This design was run with a modified .lib file in place of the original IHP SG13G2 PDK's. Gate delays, capacitances and power were changed (see the excerpt below), so these are not the results of the original IHP SG13G2. The PDK's .lef, .gds and wire RC files are unchanged.

<file path="config.mk">
export PLATFORM = ihp-sg13g2
export DESIGN_NAME = counter_ctrl_flat
export DESIGN_NICKNAME = d
export VERILOG_FILES = /design/src/rtl/counter_ctrl_pkg.sv /design/src/rtl/counter_ctrl_if.sv /design/src/rtl/counter_ctrl_btn_sync_edge.sv /design/src/rtl/counter_ctrl.sv /design/src/flat_wrapper.sv
export SDC_FILE = /design/constraint.sdc
export NUM_CORES = 1
export LEC_CHECK = 0
export BUFFER_PORTS_ARGS = -buffer_cell sg13g2_buf_1
export CAP_MARGIN = 10
export CORE_UTILIZATION = 40
export DETAILED_ROUTE_END_ITERATION = 6
export LIB_FILES = /design/modified/sg13g2_stdcell_typ_1p20V_25C.lib
export PLACE_DENSITY_LB_ADDON = 0.1
export SETUP_SLACK_MARGIN = 0.5
export SLEW_MARGIN = 20
export SYNTH_ARGS = -nofsm -noshare
export SYNTH_HDL_FRONTEND = slang
export SYNTH_SLANG_ARGS = --single-unit
</file>
<file path="constraint.sdc">
create_clock -name clk -period 1.05 [get_ports clk]
set_clock_uncertainty 0.15 [all_clocks]
set_input_delay 0.21 -clock clk [delete_from_list [all_inputs] [get_ports clk]]
set_output_delay 0.21 -clock clk [all_outputs]
set_load 0.02 [all_outputs]
</file>
<file path="src/rtl/counter_ctrl_pkg.sv">
// Shared definitions for the alarm-clock counter sequencer: FSM state
// encodings (also used by display/LED logic) and a BCD validity helper.
package counter_ctrl_pkg;

    typedef enum logic [1:0] {
        S_IDLE  = 2'd0,
        S_RUN   = 2'd1,
        S_PAUSE = 2'd2,
        S_ALARM = 2'd3
    } state_t;

    // True when every nibble of a 4-digit BCD word is 0..9.
    function automatic logic bcd_valid(input logic [15:0] v);
        return (v[3:0] <= 4'd9) && (v[7:4] <= 4'd9) &&
               (v[11:8] <= 4'd9) && (v[15:12] <= 4'd9);
    endfunction

endpackage

</file>
<file path="src/rtl/counter_ctrl_if.sv">
// Link between the sequencer and the 4-digit BCD counter: count/clear
// pulses going out, the four counter digits coming back.
interface counter_ctrl_if;
    logic       cnt_pulse;
    logic       cnt_clr;
    logic [3:0] cnt_b0;
    logic [3:0] cnt_b1;
    logic [3:0] cnt_b2;
    logic [3:0] cnt_b3;

    modport master (output cnt_pulse, cnt_clr,
                    input  cnt_b0, cnt_b1, cnt_b2, cnt_b3);
    modport slave  (input  cnt_pulse, cnt_clr,
                    output cnt_b0, cnt_b1, cnt_b2, cnt_b3);
endinterface

</file>
<file path="src/rtl/counter_ctrl_btn_sync_edge.sv">
// Raw button synchroniser (two flops) plus a history flop; emits a one-clock
// pulse on each synchronised rising edge.
module counter_ctrl_btn_sync_edge (
    input  logic clk,
    input  logic reseteador,
    input  logic btn,
    output logic ev
);
    logic sync1;
    logic sync2;
    logic hist;

    // NOTE: non-blocking assignments so every flop samples the pre-edge value of its source.
    always_ff @(posedge clk or posedge reseteador) begin
        if (reseteador) begin
            sync1 <= 1'b0;
            sync2 <= 1'b0;
            hist  <= 1'b0;
        end else begin
            sync1 <= btn;
            sync2 <= sync1;
            hist  <= sync2;
        end
    end

    assign ev = sync2 & ~hist;
endmodule

</file>
<file path="src/rtl/counter_ctrl.sv">
// Alarm-clock counter sequencer: button events drive the run/pause/alarm FSM,
// a prescaler paces count pulses, and a setpoint compare rings the alarm.
module counter_ctrl
    import counter_ctrl_pkg::*;
#(
    parameter int PRESCALE    = 50_000_000,
    parameter int ALARM_TICKS = 10
) (
    input  logic           clk,
    input  logic           reseteador,
    input  logic           btn_start,
    input  logic           btn_stop,
    input  logic           btn_clr,
    input  logic           alarm_en,
    input  logic [15:0]    alarm_bcd,
    counter_ctrl_if.master cnt,
    output logic           alarm,
    output logic [1:0]     state
);
    localparam int PW = $clog2(PRESCALE);
    localparam int RW = $clog2(ALARM_TICKS + 1);
    localparam logic [PW-1:0] PRE_LAST  = PW'(PRESCALE - 1);
    localparam logic [RW-1:0] RING_INIT = RW'(ALARM_TICKS);

    logic ev_start, ev_stop, ev_clr;

    counter_ctrl_btn_sync_edge u_start (.clk(clk), .reseteador(reseteador), .btn(btn_start), .ev(ev_start));
    counter_ctrl_btn_sync_edge u_stop  (.clk(clk), .reseteador(reseteador), .btn(btn_stop),  .ev(ev_stop));
    counter_ctrl_btn_sync_edge u_clr   (.clk(clk), .reseteador(reseteador), .btn(btn_clr),   .ev(ev_clr));

    state_t        cur_state, state_nxt;
    logic [PW-1:0] presc, presc_nxt;
    logic [RW-1:0] ring, ring_nxt;
    logic          match, match_q, match_rise;
    logic          run_on, tick;

    assign match = bcd_valid(alarm_bcd) &&
                   ({cnt.cnt_b3, cnt.cnt_b2, cnt.cnt_b1, cnt.cnt_b0} == alarm_bcd);
    assign match_rise = match & ~match_q;

    // The prescaler only advances on cycles that stay in a counting state, so
    // a stop freezes the phase and a clear can never leak a final pulse.
    assign run_on = ((cur_state == S_RUN) && !ev_clr && !ev_stop) ||
                    ((cur_state == S_ALARM) && !ev_clr);
    assign tick   = run_on && (presc == PRE_LAST);

    // NOTE: defaults first so no path through the case can infer a latch.
    always_comb begin
        state_nxt = cur_state;
        ring_nxt  = ring;
        presc_nxt = presc;

        case (cur_state)
            S_IDLE:  if (ev_start) state_nxt = S_RUN;
            S_RUN: begin
                if (ev_stop) begin
                    state_nxt = S_PAUSE;
                end else if (match_rise && alarm_en) begin
                    state_nxt = S_ALARM;
                    ring_nxt  = RING_INIT;
                end
            end
            S_PAUSE: if (ev_start) state_nxt = S_RUN;
            S_ALARM: begin
                if (ev_stop) begin
                    state_nxt = S_RUN;
                end else if (tick) begin
                    ring_nxt = ring - RW'(1);
                    if (ring == RW'(1)) state_nxt = S_RUN;
                end
            end
        endcase

        if (ev_clr) state_nxt = S_IDLE;
        if (state_nxt != S_ALARM) ring_nxt = '0;

        if (run_on) presc_nxt = tick ? '0 : presc + PW'(1);
        if (ev_clr) presc_nxt = '0;
    end

    always_ff @(posedge clk or posedge reseteador) begin
        if (reseteador) begin
            cur_state     <= S_IDLE;
            presc         <= '0;
            ring          <= '0;
            match_q       <= 1'b0;
            cnt.cnt_pulse <= 1'b0;
            cnt.cnt_clr   <= 1'b0;
            alarm         <= 1'b0;
        end else begin
            cur_state     <= state_nxt;
            presc         <= presc_nxt;
            ring          <= ring_nxt;
            match_q       <= match;
            cnt.cnt_pulse <= tick;
            cnt.cnt_clr   <= ev_clr;
            alarm         <= (state_nxt == S_ALARM);
        end
    end

    assign state = cur_state;
endmodule

</file>
<file path="src/flat_wrapper.sv">
// flat-port wrapper written by rule: the top's interface ports become plain ports
module counter_ctrl_flat import counter_ctrl_pkg::*;
#(
    parameter int PRESCALE    = 50_000_000,
    parameter int ALARM_TICKS = 10
)
  (clk, reseteador, btn_start, btn_stop, btn_clr, alarm_en, alarm_bcd, alarm, state, cnt_cnt_pulse, cnt_cnt_clr, cnt_cnt_b0, cnt_cnt_b1, cnt_cnt_b2, cnt_cnt_b3);
  counter_ctrl_if cnt_i ();
  input  logic clk;
  input  logic reseteador;
  input  logic btn_start;
  input  logic btn_stop;
  input  logic btn_clr;
  input  logic alarm_en;
  input  logic [15:0] alarm_bcd;
  output logic alarm;
  output logic [1:0] state;
  output wire logic [$bits(cnt_i.cnt_pulse)-1:0] cnt_cnt_pulse;
  output wire logic [$bits(cnt_i.cnt_clr)-1:0] cnt_cnt_clr;
  input wire logic [$bits(cnt_i.cnt_b0)-1:0] cnt_cnt_b0;
  input wire logic [$bits(cnt_i.cnt_b1)-1:0] cnt_cnt_b1;
  input wire logic [$bits(cnt_i.cnt_b2)-1:0] cnt_cnt_b2;
  input wire logic [$bits(cnt_i.cnt_b3)-1:0] cnt_cnt_b3;
  assign cnt_cnt_pulse = cnt_i.cnt_pulse;
  assign cnt_cnt_clr = cnt_i.cnt_clr;
  assign cnt_i.cnt_b0 = cnt_cnt_b0;
  assign cnt_i.cnt_b1 = cnt_cnt_b1;
  assign cnt_i.cnt_b2 = cnt_cnt_b2;
  assign cnt_i.cnt_b3 = cnt_cnt_b3;
  counter_ctrl #(.PRESCALE(PRESCALE), .ALARM_TICKS(ALARM_TICKS)) u_core (.clk(clk), .reseteador(reseteador), .btn_start(btn_start), .btn_stop(btn_stop), .btn_clr(btn_clr), .alarm_en(alarm_en), .alarm_bcd(alarm_bcd), .cnt(cnt_i), .alarm(alarm), .state(state));
endmodule
</file>
<file path="ihp-sg13g2_excerpts/config.mk">
# Some lines of ihp-sg13g2/config.mk
# A value set with ?= is a default, which the design's own settings replace.
export DONT_USE_CELLS += \
sg13g2_lgcp_1 \
sg13g2_sighold \
sg13g2_slgcp_1 \
sg13g2_dfrbp_2
export IO_PLACER_V ?= Metal2
export IO_PLACER_H ?= Metal3
export CORE_MARGIN ?= 17.5
export PLACE_DENSITY ?= 0.65
export MIN_ROUTING_LAYER    ?= Metal2
export MAX_ROUTING_LAYER    ?= Metal5
</file>
<file path="ihp-sg13g2_excerpts/tech.lef">
# Some lines of ihp-sg13g2/lef/sg13g2_tech.lef
LAYER Metal2
  TYPE ROUTING ;
  DIRECTION VERTICAL ;
  PITCH 0.48 ;
  WIDTH 0.20 ;
END Metal2
LAYER Metal3
  TYPE ROUTING ;
  DIRECTION HORIZONTAL ;
  PITCH 0.42 ;
  WIDTH 0.20 ;
END Metal3
LAYER Metal4
  TYPE ROUTING ;
  DIRECTION VERTICAL ;
  PITCH 0.48 ;
  WIDTH 0.20 ;
END Metal4
LAYER Metal5
  TYPE ROUTING ;
  DIRECTION HORIZONTAL ;
  PITCH 0.42 ;
  WIDTH 0.20 ;
END Metal5
# Some lines of ihp-sg13g2/lef/sg13g2_stdcell.lef
SITE CoreSite
  CLASS CORE ;
  SIZE 0.48 BY 3.78 ;
END CoreSite
</file>
<file path="ihp-sg13g2_excerpts/setRC.tcl">
# Some lines of ihp-sg13g2/setRC.tcl
# Resistance in kohm and capacitance in pF, per um of wire. Final timing uses extracted values instead.
set_layer_rc -layer Metal2 -resistance 2.53519E-03 -capacitance 1.69121E-04
set_layer_rc -layer Metal3 -resistance 1.54329E-03 -capacitance 1.82832E-04
set_layer_rc -layer Metal4 -resistance 6.31424E-04 -capacitance 1.66454E-04
set_layer_rc -layer Metal5 -resistance 6.84051E-04 -capacitance 8.57431E-05
set_wire_rc -signal -resistance 2.07259E-03 -capacitance 1.73072E-04
set_wire_rc -clock -resistance 2.48603E-03 -capacitance 1.44812E-04
</file>
<file path="ihp-sg13g2_excerpts/modified/cells.lib">
/* modified .lib (not the original values) */
/* Excerpt of the modified library that the flow read. It holds, for a selection of cell families,
   the type with the most instances after synthesis. It also covers part of the worst setup path
   after layout. Delay tables are given for some arcs of that path, cut to the rows and columns near
   its slews and loads. Further tables are examples, with their first few index points only. Other
   cells, attributes and tables are omitted. */
/* /design/modified/sg13g2_stdcell_typ_1p20V_25C.lib (modified) */
library (sg13g2_stdcell_typ_1p20V_25C) {
  delay_model : table_lookup;
  capacitive_load_unit (1,pf);
  leakage_power_unit : "1pW";
  time_unit : "1ns";
  voltage_unit : "1V";
  input_threshold_pct_fall : 50;
  input_threshold_pct_rise : 50;
  nom_voltage : 1.2;
  output_threshold_pct_fall : 50;
  output_threshold_pct_rise : 50;
  slew_lower_threshold_pct_fall : 20;
  slew_lower_threshold_pct_rise : 20;
  slew_upper_threshold_pct_fall : 80;
  slew_upper_threshold_pct_rise : 80;
  power_lut_template (POWER_7x7ds1) {
    variable_1 : input_transition_time;
    variable_2 : total_output_net_capacitance;
  }
  lu_table_template (TIMING_DELAY_7x7ds1) {
    variable_1 : input_net_transition;
    variable_2 : total_output_net_capacitance;
  }
  power_lut_template (passive_POWER_7x1ds1) {
    variable_1 : input_transition_time;
  }
  cell (sg13g2_a21oi_1) {
    area : 9.072;
    cell_leakage_power : 99.595;
    pin (Y) {
      direction : "output";
      function : "!((A1*A2)+B1)";
      max_capacitance : 0.3;
      timing () {
        related_pin : "A1";
        timing_sense : negative_unate;
        timing_type : combinational;
        cell_rise (TIMING_DELAY_7x7ds1) {
          index_1 ("0.0186, 0.0966");
          index_2 ("0.001, 0.0234");
          values ( \
            "0.0422192, 0.160833", \
            "0.065383, 0.190046" \
          );
        }
      }
    }
    pin (A1) {
      direction : "input";
      capacitance : 0.00325503;
    }
    pin (A2) {
      direction : "input";
      capacitance : 0.00329345;
    }
    pin (B1) {
      direction : "input";
      capacitance : 0.00310855;
    }
  }
  cell (sg13g2_and2_1) {
    area : 9.072;
    cell_leakage_power : 70.1811;
    pin (X) {
      direction : "output";
      function : "(A*B)";
      max_capacitance : 0.3;
      timing () {
        related_pin : "A";
        timing_sense : positive_unate;
        timing_type : combinational;
        cell_rise (TIMING_DELAY_7x7ds1) {
          index_1 ("0.0186, 0.0966");
          index_2 ("0.001, 0.0234, 0.039");
          values ( \
            "0.0437563, 0.0891541, 0.117998", \
            "0.0650016, 0.111042, 0.139836" \
          );
        }
      }
    }
    pin (A) {
      direction : "input";
      capacitance : 0.00216118;
    }
    pin (B) {
      direction : "input";
      capacitance : 0.0021557;
    }
  }
  cell (sg13g2_buf_1) {
    area : 7.2576;
    cell_leakage_power : 90.4599;
    pin (X) {
      direction : "output";
      function : "A";
      max_capacitance : 0.3;
    }
    pin (A) {
      direction : "input";
      capacitance : 0.00271607;
    }
  }
  cell (sg13g2_buf_4) {
    area : 14.5152;
    pin (X) {
      direction : "output";
      function : "A";
      max_capacitance : 1.2;
      timing () {
        related_pin : "A";
        timing_sense : positive_unate;
        timing_type : combinational;
        cell_fall (TIMING_DELAY_7x7ds1) {
          index_1 ("0.0186, 0.0966");
          index_2 ("0.001, 0.0936");
          values ( \
            "0.0430868, 0.0873857", \
            "0.0688931, 0.113888" \
          );
        }
      }
    }
    pin (A) {
      direction : "input";
      capacitance : 0.00444258;
    }
  }
  cell (sg13g2_buf_8) {
    area : 23.5872;
    pin (X) {
      direction : "output";
      function : "A";
      max_capacitance : 2.4;
      timing () {
        related_pin : "A";
        timing_sense : positive_unate;
        timing_type : combinational;
        cell_fall (TIMING_DELAY_7x7ds1) {
          index_1 ("0.0186, 0.0966, 0.174");
          index_2 ("0.001, 0.1872");
          values ( \
            "0.0434982, 0.088723", \
            "0.0691366, 0.115196", \
            "0.0862065, 0.133759" \
          );
        }
      }
    }
    pin (A) {
      direction : "input";
      capacitance : 0.0102789;
    }
  }
  cell (sg13g2_dfrbpq_1) {
    area : 48.9888;
    cell_leakage_power : 306.31;
    pin (Q) {
      direction : "output";
      function : "IQ";
      max_capacitance : 0.3;
    }
    pin (CLK) {
      direction : "input";
      capacitance : 0.00252041;
      internal_power () {
        rise_power (passive_POWER_7x1ds1) {
          index_1 ("0.0186, 0.0966, 0.174");
          values ( \
            "0.0127038, 0.0122596, 0.0122899" \
          );
        }
      }
    }
    pin (D) {
      direction : "input";
      capacitance : 0.00129185;
    }
    pin (RESET_B) {
      direction : "input";
      capacitance : 0.00462886;
    }
    ff (IQ,IQN) {
      clear : "RESET_B'";
      clocked_on : "CLK";
      next_state : "D";
    }
  }
  cell (sg13g2_dfrbpq_2) {
    area : 50.8032;
    pin (Q) {
      direction : "output";
      function : "IQ";
      max_capacitance : 0.6;
      timing () {
        related_pin : "CLK";
        timing_sense : non_unate;
        timing_type : rising_edge;
        cell_rise (TIMING_DELAY_7x7ds1) {
          index_1 ("0.0186, 0.0966, 0.174");
          index_2 ("0.001, 0.0468, 0.078");
          values ( \
            "0.154081, 0.220105, 0.26018", \
            "0.188626, 0.254642, 0.294686", \
            "0.212258, 0.27826, 0.318266" \
          );
        }
      }
    }
    pin (CLK) {
      direction : "input";
      capacitance : 0.00252894;
    }
    pin (D) {
      direction : "input";
      capacitance : 0.00129518;
    }
    pin (RESET_B) {
      direction : "input";
      capacitance : 0.00466896;
    }
    ff (IQ,IQN) {
      clear : "RESET_B'";
      clocked_on : "CLK";
      next_state : "D";
    }
  }
  cell (sg13g2_inv_1) {
    area : 5.4432;
    cell_leakage_power : 56.7029;
    pin (Y) {
      direction : "output";
      function : "!(A)";
      max_capacitance : 0.3;
      timing () {
        related_pin : "A";
        timing_sense : negative_unate;
        timing_type : combinational;
        cell_rise (TIMING_DELAY_7x7ds1) {
          index_1 ("0.0186, 0.0966, 0.174");
          index_2 ("0.001, 0.0234, 0.039");
          values ( \
            "0.0158348, 0.0653706, 0.0986655", \
            "0.0306717, 0.0980818, 0.132703", \
            "0.0380837, 0.123993, 0.162652" \
          );
        }
      }
    }
    pin (A) {
      direction : "input";
      capacitance : 0.00260938;
    }
  }
  cell (sg13g2_nand3_1) {
    area : 9.072;
    pin (Y) {
      direction : "output";
      function : "!(A*B*C)";
      max_capacitance : 0.3;
      timing () {
        related_pin : "A";
        timing_sense : negative_unate;
        timing_type : combinational;
        cell_fall (TIMING_DELAY_7x7ds1) {
          index_1 ("0.0186, 0.0966");
          index_2 ("0.001, 0.0234");
          values ( \
            "0.0307507, 0.12617", \
            "0.0485944, 0.151957" \
          );
        }
      }
    }
    pin (A) {
      direction : "input";
      capacitance : 0.00259179;
    }
    pin (B) {
      direction : "input";
      capacitance : 0.00270854;
    }
    pin (C) {
      direction : "input";
      capacitance : 0.00268125;
    }
  }
  cell (sg13g2_nand4_1) {
    area : 10.8864;
    cell_leakage_power : 53.1116;
    pin (Y) {
      direction : "output";
      function : "!(A*B*C*D)";
      max_capacitance : 0.3;
      timing () {
        related_pin : "A";
        timing_sense : negative_unate;
        timing_type : combinational;
        cell_rise (TIMING_DELAY_7x7ds1) {
          index_1 ("0.0186, 0.0966");
          index_2 ("0.001, 0.0234");
          values ( \
            "0.0190781, 0.0635267", \
            "0.0367677, 0.0937986" \
          );
        }
      }
      internal_power () {
        related_pin : "D";
        rise_power (POWER_7x7ds1) {
          index_1 ("0.0186, 0.0966");
          index_2 ("0.001, 0.0234, 0.039");
          values ( \
            "0.00200422, 0.00197203, 0.00196973", \
            "0.00183059, 0.00190059, 0.00185679" \
          );
        }
      }
    }
    pin (A) {
      direction : "input";
      capacitance : 0.00258393;
    }
    pin (B) {
      direction : "input";
      capacitance : 0.00270931;
    }
    pin (C) {
      direction : "input";
      capacitance : 0.00272616;
    }
    pin (D) {
      direction : "input";
      capacitance : 0.00269941;
    }
  }
  cell (sg13g2_nor2_1) {
    area : 7.2576;
    cell_leakage_power : 41.4618;
    pin (Y) {
      direction : "output";
      function : "!(A+B)";
      max_capacitance : 0.3;
      timing () {
        related_pin : "A";
        timing_sense : negative_unate;
        timing_type : combinational;
        cell_rise (TIMING_DELAY_7x7ds1) {
          index_1 ("0.0186, 0.0966, 0.174");
          index_2 ("0.001, 0.0234");
          values ( \
            "0.0415284, 0.171188", \
            "0.0649545, 0.202", \
            "0.0776833, 0.228884" \
          );
        }
      }
    }
    pin (A) {
      direction : "input";
      capacitance : 0.00294946;
    }
    pin (B) {
      direction : "input";
      capacitance : 0.00283149;
    }
  }
  cell (sg13g2_o21ai_1) {
    area : 9.072;
    cell_leakage_power : 75.984;
    pin (Y) {
      direction : "output";
      function : "!((A1+A2)*B1)";
      max_capacitance : 0.3;
      timing () {
        related_pin : "A1";
        timing_sense : negative_unate;
        timing_type : combinational;
        cell_rise (TIMING_DELAY_7x7ds1) {
          index_1 ("0.0186, 0.0966");
          index_2 ("0.001, 0.0234");
          values ( \
            "0.0588205, 0.196792", \
            "0.0839065, 0.225308" \
          );
        }
      }
    }
    pin (A1) {
      direction : "input";
      capacitance : 0.00306811;
    }
    pin (A2) {
      direction : "input";
      capacitance : 0.00303995;
    }
    pin (B1) {
      direction : "input";
      capacitance : 0.00292076;
    }
  }
  cell (sg13g2_or2_1) {
    area : 9.072;
    cell_leakage_power : 78.1286;
    pin (X) {
      direction : "output";
      function : "(A+B)";
      max_capacitance : 0.3;
    }
    pin (A) {
      direction : "input";
      capacitance : 0.00306125;
    }
    pin (B) {
      direction : "input";
      capacitance : 0.00284843;
    }
  }
  cell (sg13g2_or3_1) {
    area : 12.7008;
    pin (X) {
      direction : "output";
      function : "(A+B+C)";
      max_capacitance : 0.3;
      timing () {
        related_pin : "C";
        timing_sense : positive_unate;
        timing_type : combinational;
        cell_fall (TIMING_DELAY_7x7ds1) {
          index_1 ("0.0186, 0.0966");
          index_2 ("0.001, 0.0234");
          values ( \
            "0.104755, 0.174245", \
            "0.131414, 0.201509" \
          );
        }
      }
    }
    pin (A) {
      direction : "input";
      capacitance : 0.00321685;
    }
    pin (B) {
      direction : "input";
      capacitance : 0.00313426;
    }
    pin (C) {
      direction : "input";
      capacitance : 0.00297982;
    }
  }
  cell (sg13g2_or4_1) {
    area : 14.5152;
    pin (X) {
      direction : "output";
      function : "(A+B+C+D)";
      max_capacitance : 0.3;
      timing () {
        related_pin : "A";
        timing_sense : positive_unate;
        timing_type : combinational;
        cell_fall (TIMING_DELAY_7x7ds1) {
          index_1 ("0.0186, 0.0966");
          index_2 ("0.001, 0.0234, 0.039");
          values ( \
            "0.173282, 0.254162, 0.29235", \
            "0.197634, 0.278494, 0.317351" \
          );
        }
      }
    }
    pin (A) {
      direction : "input";
      capacitance : 0.00320893;
    }
    pin (B) {
      direction : "input";
      capacitance : 0.00309647;
    }
    pin (C) {
      direction : "input";
      capacitance : 0.00305584;
    }
    pin (D) {
      direction : "input";
      capacitance : 0.00295404;
    }
  }
  cell (sg13g2_xor2_1) {
    area : 14.5152;
    cell_leakage_power : 134.916;
    pin (X) {
      direction : "output";
      function : "(A^B)";
      max_capacitance : 0.3;
      timing () {
        related_pin : "A";
        timing_sense : non_unate;
        timing_type : combinational;
        cell_rise (TIMING_DELAY_7x7ds1) {
          index_1 ("0.0186, 0.0966, 0.174");
          index_2 ("0.001, 0.0234");
          values ( \
            "0.0546154, 0.17732", \
            "0.0812258, 0.208103", \
            "0.0975105, 0.234016" \
          );
        }
      }
      internal_power () {
        related_pin : "B";
        rise_power (POWER_7x7ds1) {
          index_1 ("0.0186, 0.0966, 0.174");
          index_2 ("0.001, 0.0234");
          values ( \
            "0.00675361, 0.00635567", \
            "0.00609129, 0.00603853", \
            "0.00594336, 0.00596349" \
          );
        }
      }
    }
    pin (A) {
      direction : "input";
      capacitance : 0.00568782;
    }
    pin (B) {
      direction : "input";
      capacitance : 0.00508425;
    }
  }
}
</file>
(results with the modified .lib)
The excerpt's cells in the synthesized netlist
{"cell_type": "dfrbpq_1", "n": 45, "total_area_um2": 2204.5}
{"cell_type": "nand4_1", "n": 29, "total_area_um2": 315.7}
{"cell_type": "nand3_1", "n": 29, "total_area_um2": 263.1}
{"cell_type": "nor2_1", "n": 29, "total_area_um2": 210.5}
{"cell_type": "inv_1", "n": 17, "total_area_um2": 92.5}
{"cell_type": "xor2_1", "n": 15, "total_area_um2": 217.7}
{"cell_type": "and2_1", "n": 11, "total_area_um2": 99.8}
{"cell_type": "buf_1", "n": 9, "total_area_um2": 65.3}
{"cell_type": "a21oi_1", "n": 8, "total_area_um2": 72.6}
{"cell_type": "o21ai_1", "n": 7, "total_area_um2": 63.5}
{"cell_type": "or2_1", "n": 4, "total_area_um2": 36.3}
{"cell_type": "or3_1", "n": 2, "total_area_um2": 25.4}
{"cell_type": "buf_4", "n": 1, "total_area_um2": 14.5}
{"cell_type": "or4_1", "n": 1, "total_area_um2": 14.5}
{"cell_type": "other types (13)", "n": 86, "total_area_um2": 948.8}
{"cell_type": "total", "n": 293, "total_area_um2": 4644.8}

Slew, load and delay along the final worst setup path
With extracted wires. A load is pins plus wire; the timer also models wire resistance, so a delay can differ from the table's value at that load.
{"block": "layout_path_start", "path_kind": "flip-flop to flip-flop", "launch_clock_arrival_ns": 0.1518}
{"cell_type": "dfrbpq_2", "arc": "CLK->Q", "edge_in_out": "rise->rise", "wire_delay_in_ns": 0.0000, "input_slew_ns": 0.0280, "load_cap_pF": 0.0070, "arc_delay_ns": 0.1669, "out_arrival_ns": 0.3187}
{"cell_type": "nand3_1", "arc": "C->Y", "edge_in_out": "rise->fall", "wire_delay_in_ns": 0.0001, "input_slew_ns": 0.0273, "load_cap_pF": 0.0086, "arc_delay_ns": 0.0743, "out_arrival_ns": 0.3930}
{"cell_type": "buf_4", "arc": "A->X", "edge_in_out": "fall->fall", "wire_delay_in_ns": 0.0001, "input_slew_ns": 0.0645, "load_cap_pF": 0.0219, "arc_delay_ns": 0.0682, "out_arrival_ns": 0.4614}
{"cell_type": "or4_1", "arc": "A->X", "edge_in_out": "fall->fall", "wire_delay_in_ns": 0.0003, "input_slew_ns": 0.0220, "load_cap_pF": 0.0069, "arc_delay_ns": 0.1956, "out_arrival_ns": 0.6573}
{"cell_type": "buf_4", "arc": "A->X", "edge_in_out": "fall->fall", "wire_delay_in_ns": 0.0001, "input_slew_ns": 0.0490, "load_cap_pF": 0.0297, "arc_delay_ns": 0.0667, "out_arrival_ns": 0.7241}
{"cell_type": "buf_8", "arc": "A->X", "edge_in_out": "fall->fall", "wire_delay_in_ns": 0.0005, "input_slew_ns": 0.0255, "load_cap_pF": 0.0436, "arc_delay_ns": 0.0558, "out_arrival_ns": 0.7804}
{"cell_type": "or3_1", "arc": "C->X", "edge_in_out": "fall->fall", "wire_delay_in_ns": 0.0009, "input_slew_ns": 0.0214, "load_cap_pF": 0.0035, "arc_delay_ns": 0.1136, "out_arrival_ns": 0.8948}
{"cell_type": "nand4_1", "arc": "A->Y", "edge_in_out": "fall->rise", "wire_delay_in_ns": 0.0000, "input_slew_ns": 0.0328, "load_cap_pF": 0.0032, "arc_delay_ns": 0.0268, "out_arrival_ns": 0.9216}
{"cell_type": "nand3_1", "arc": "A->Y", "edge_in_out": "rise->fall", "wire_delay_in_ns": 0.0000, "input_slew_ns": 0.0284, "load_cap_pF": 0.0045, "arc_delay_ns": 0.0480, "out_arrival_ns": 0.9696}
{"block": "layout_capture", "t_arrival_ns": 0.9697, "required_time_ns": 0.9482, "slack_ns": -0.0215}

(results with the modified .lib)
==> reports/results.md <==
• gr ovfl total: 0
• register-to-register path setup slack: -0.02 ns
• Chip Width: 143 um
• average size of a mapped cell: 15.9 um^2
• data arrival at the endpoint of the critical path: 0.97 ns
• maximum achievable frequency: 933 MHz
• max-fanout violation count: 0
• total via count after detailed routing: 2,604
• net count of the mapped netlist: 331
• top-area cell type share of the netlist area: 47.5%
• Area Growth Syn to Fin: 38.8%
• library cell with the highest instance count after synthesis: sg13g2_dfrbpq_1
• Post-Layout Cell Count: 456
• critical path capture point type: flop
• area of the core region: 11,300 um^2
• setup repair after global routing missed its margin: yes
• drt pass-1 iters: 4
• last weighted congestion value of the routability-driven placer: 0.471
• full die area: 20,400 um^2
• fin. max-slew vios: 0
• FF/Latch Area: 2230 um^2
• number of nets in the layout: 489
• total half-perimeter wirelength after legalization and detailed placement: 7570 um
• category of the worst setup path launch point: flop
• number of warnings reported in the yosys synthesis log: 1
• count of clock tree sinks: 45
• Clock transition at path regs: 0.03 ns
• vias in the first global route: 2,566
• leading post-synthesis cells by cell area: sg13g2_dfrbpq_1 (47%), sg13g2_nand4_1 (6.8%), sg13g2_nand3_1 (5.7%), sg13g2_xor2_1 (4.7%), sg13g2_nor2_1 (4.5%)
• count of unique library cells instantiated by Yosys: 27
• antenna cells: 0
• Worst Path Max Fanout: 7
• vertical extent of the die: 143 um
• Well-Tap Cells: 0
• post-detailed-routing wire length: 9950 um
• number of design-rule violations left by the first detailed-router iteration: 180
• count of port buffers added during placement: 42
• mean routed wirelength per cell: 21.8 um
• final-report hold violation count: 3
• minimum clock period after layout: 1.07 ns
• Detail Route Antenna Nets: 0
• power density normalized to cell area: 649 nW/um^2
• setup total negative slack: -0.109 ns
• Post-Route Hold Slack: -0.0361 ns
• Data required, critical path: 0.95 ns
• count of state elements after synthesis: 45
• period utilisation layout: 102%
• clock latency on the worst-skew pair: 0.16 ns
• most area-hungry cell type in the Yosys netlist: sg13g2_dfrbpq_1
• vias per cell: 5.71
• sequential element share of the synthesized area: 47.5%
• maximum number of pins on one net before global-route repair: 9
• post-synthesis instance area: 4640 um^2
• headroom to the max-slew limit: 92.6%
• Leakage Power: 174 nW
• first-pass GRT wire length: 15,700 um
• number of max-capacitance violations reported: 0
• root buffer cell: sg13g2_buf_4
• slack of the critical path: -0.0215 ns
• synth cell count leaders: sg13g2_dfrbpq_1 (45), sg13g2_nand3_1 (29), sg13g2_nand4_1 (29), sg13g2_nor2_1 (29), sg13g2_nand2_1 (20)
• peak supply drop: 7630 uV
• DRC Markers: 0
• clock tree from TritonCTS: built
• class of the tightest hold or removal check: primary input to flop
• overall routing resource usage: 6.84%
• number of rows created at floorplan: 28
• number of filler instances in the final layout: 627
• failing checks: negative hold slack, negative setup slack
• H-Tree Level Count: 3
• starting density of the core: 41.0%
• I/O pin count: 43
• count of placed standard cells including taps: 421
• status: finished with violations
• most instantiated flip-flop cell in the synthesis netlist: sg13g2_dfrbpq_1
• clk buf depth: 2
• Crit Path Category: flop to flop
• Placement Setup Slack: -0.112 ns
• Inserted Clock Buffers: 9
• number of antenna violations at the first check in global routing: 0
• number of instances in the synthesized netlist: 293
• multi-input gate area in the final layout: 2420 um^2
• Worst Tran Pin Value: 0.184 ns
• layout cell share with drive strength beyond 1: 23.9%
• total of endpoints with negative setup slack in the final report: 10
[stage by stage]
step           power [mW]  area (um^2)  util [%]
2_1_floorplan        3.06         4790         -
3_3_place_gp         3.25         5760      50.8
3_5_place_dp         3.26         5760      50.8
4_1_cts              4.19         6310      55.7
5_1_grt              4.33         6450      56.9
6_report             4.19         6450      56.9
[where the power goes]
group | switching (mW) | internal, mW
sequential | 0.0380 | 2.80
combinational | 0.243 | 0.242
clock | 0.410 | 0.454
[final timing paths]
path,from,endpoint,depth (start not counted)
setup / recovery,u_core.presc[6],u_core.presc[23],8
setup reg to reg,u_core.presc[6],u_core.presc[23],8
min in group asynchronous,reseteador,u_core.u_clr.sync1,2
hold / removal,btn_stop,u_core.u_stop.sync1,1
max in group asynchronous,reseteador,u_core.ring[3],3
hold reg to reg,u_core.u_clr.sync1,u_core.u_clr.sync2,0
[repair_timing]
action	4_1_cts	5_1_grt
pin swaps	48	22
endpoints found under the setup margin	78	48
endpoints found under the hold margin	3	3
gates resized for setup	49	19
setup buffers	12	7
[flip-flops by register name, summed over array words and instances (netlist names)]
signal                cells
u_core.cnt.cnt_pulse      1
u_core.u_clr.hist         1
u_core.match_q            1
u_core.cnt.cnt_clr        1
u_core.alarm              1
u_core.u_stop.hist        1
u_core.u_stop.sync2       1
u_core.presc             26
u_core.u_start.hist       1
u_core.u_clr.sync1        1
u_core.u_start.sync1      1
u_core.state              2
u_core.u_start.sync2      1
u_core.u_stop.sync1       1
u_core.ring               4
u_core.u_clr.sync2        1
[critical path, stage by stage (launching register included)]
cell,delay (ns)
sg13g2_dfrbpq_2,0.17
sg13g2_nand3_1,0.07
sg13g2_buf_4,0.07
sg13g2_or4_1,0.20
sg13g2_buf_4,0.07
sg13g2_buf_8,0.06
sg13g2_or3_1,0.11
sg13g2_nand4_1,0.03
sg13g2_nand3_1,0.05
[kinds of logic (layout without fill, tap and decap cells)]
family,Yosys count,in the layout,share of synthesized area (%)
AOI/OAI and AO/OA,20,20,4.26
and+or+nand+nor,174,174,36.3
buffers and inverters,28,191,3.91
xor gates and xnor gates,26,26,8.13
DFF,45,45,47.5
[layout make-up]
| cell class | count | share of cell area (%) |
|---|---|---|
| clock inverter | 4 | 0.338 |
| clock buffer | 12 | 2.36 |
| timing repair buffer | 158 | 23.2 |
| inverter | 17 | 2.00 |
| multi-input combinational | 220 | 37.5 |
| sequential | 45 | 34.6 |
[per-layer routing]
metal   wire [um]  vias to the layer above  track usage (%)
Metal1          -                     1409                -
Metal2       5850                     1139             19.0
Metal3       3760                       56             9.48
Metal4        331                        0                0
Metal5          0                        -                0
[cells in the final DEF (no fill, tap or decap), types with 15 or more instances in the layout]
| cell type | count |
|---|---|
| sg13g2_buf_1 | 110 |
| sg13g2_buf_2 | 30 |
| sg13g2_dfrbpq_1 | 30 |
| sg13g2_nand3_1 | 29 |
| sg13g2_nand4_1 | 29 |
| sg13g2_nor2_1 | 25 |
| sg13g2_nand2_1 | 17 |
| sg13g2_buf_4 | 17 |
| sg13g2_inv_1 | 16 |
| sg13g2_xor2_1 | 15 |
| sg13g2_dfrbpq_2 | 15 |
Note: power is estimated with default switching activity, not from simulation.
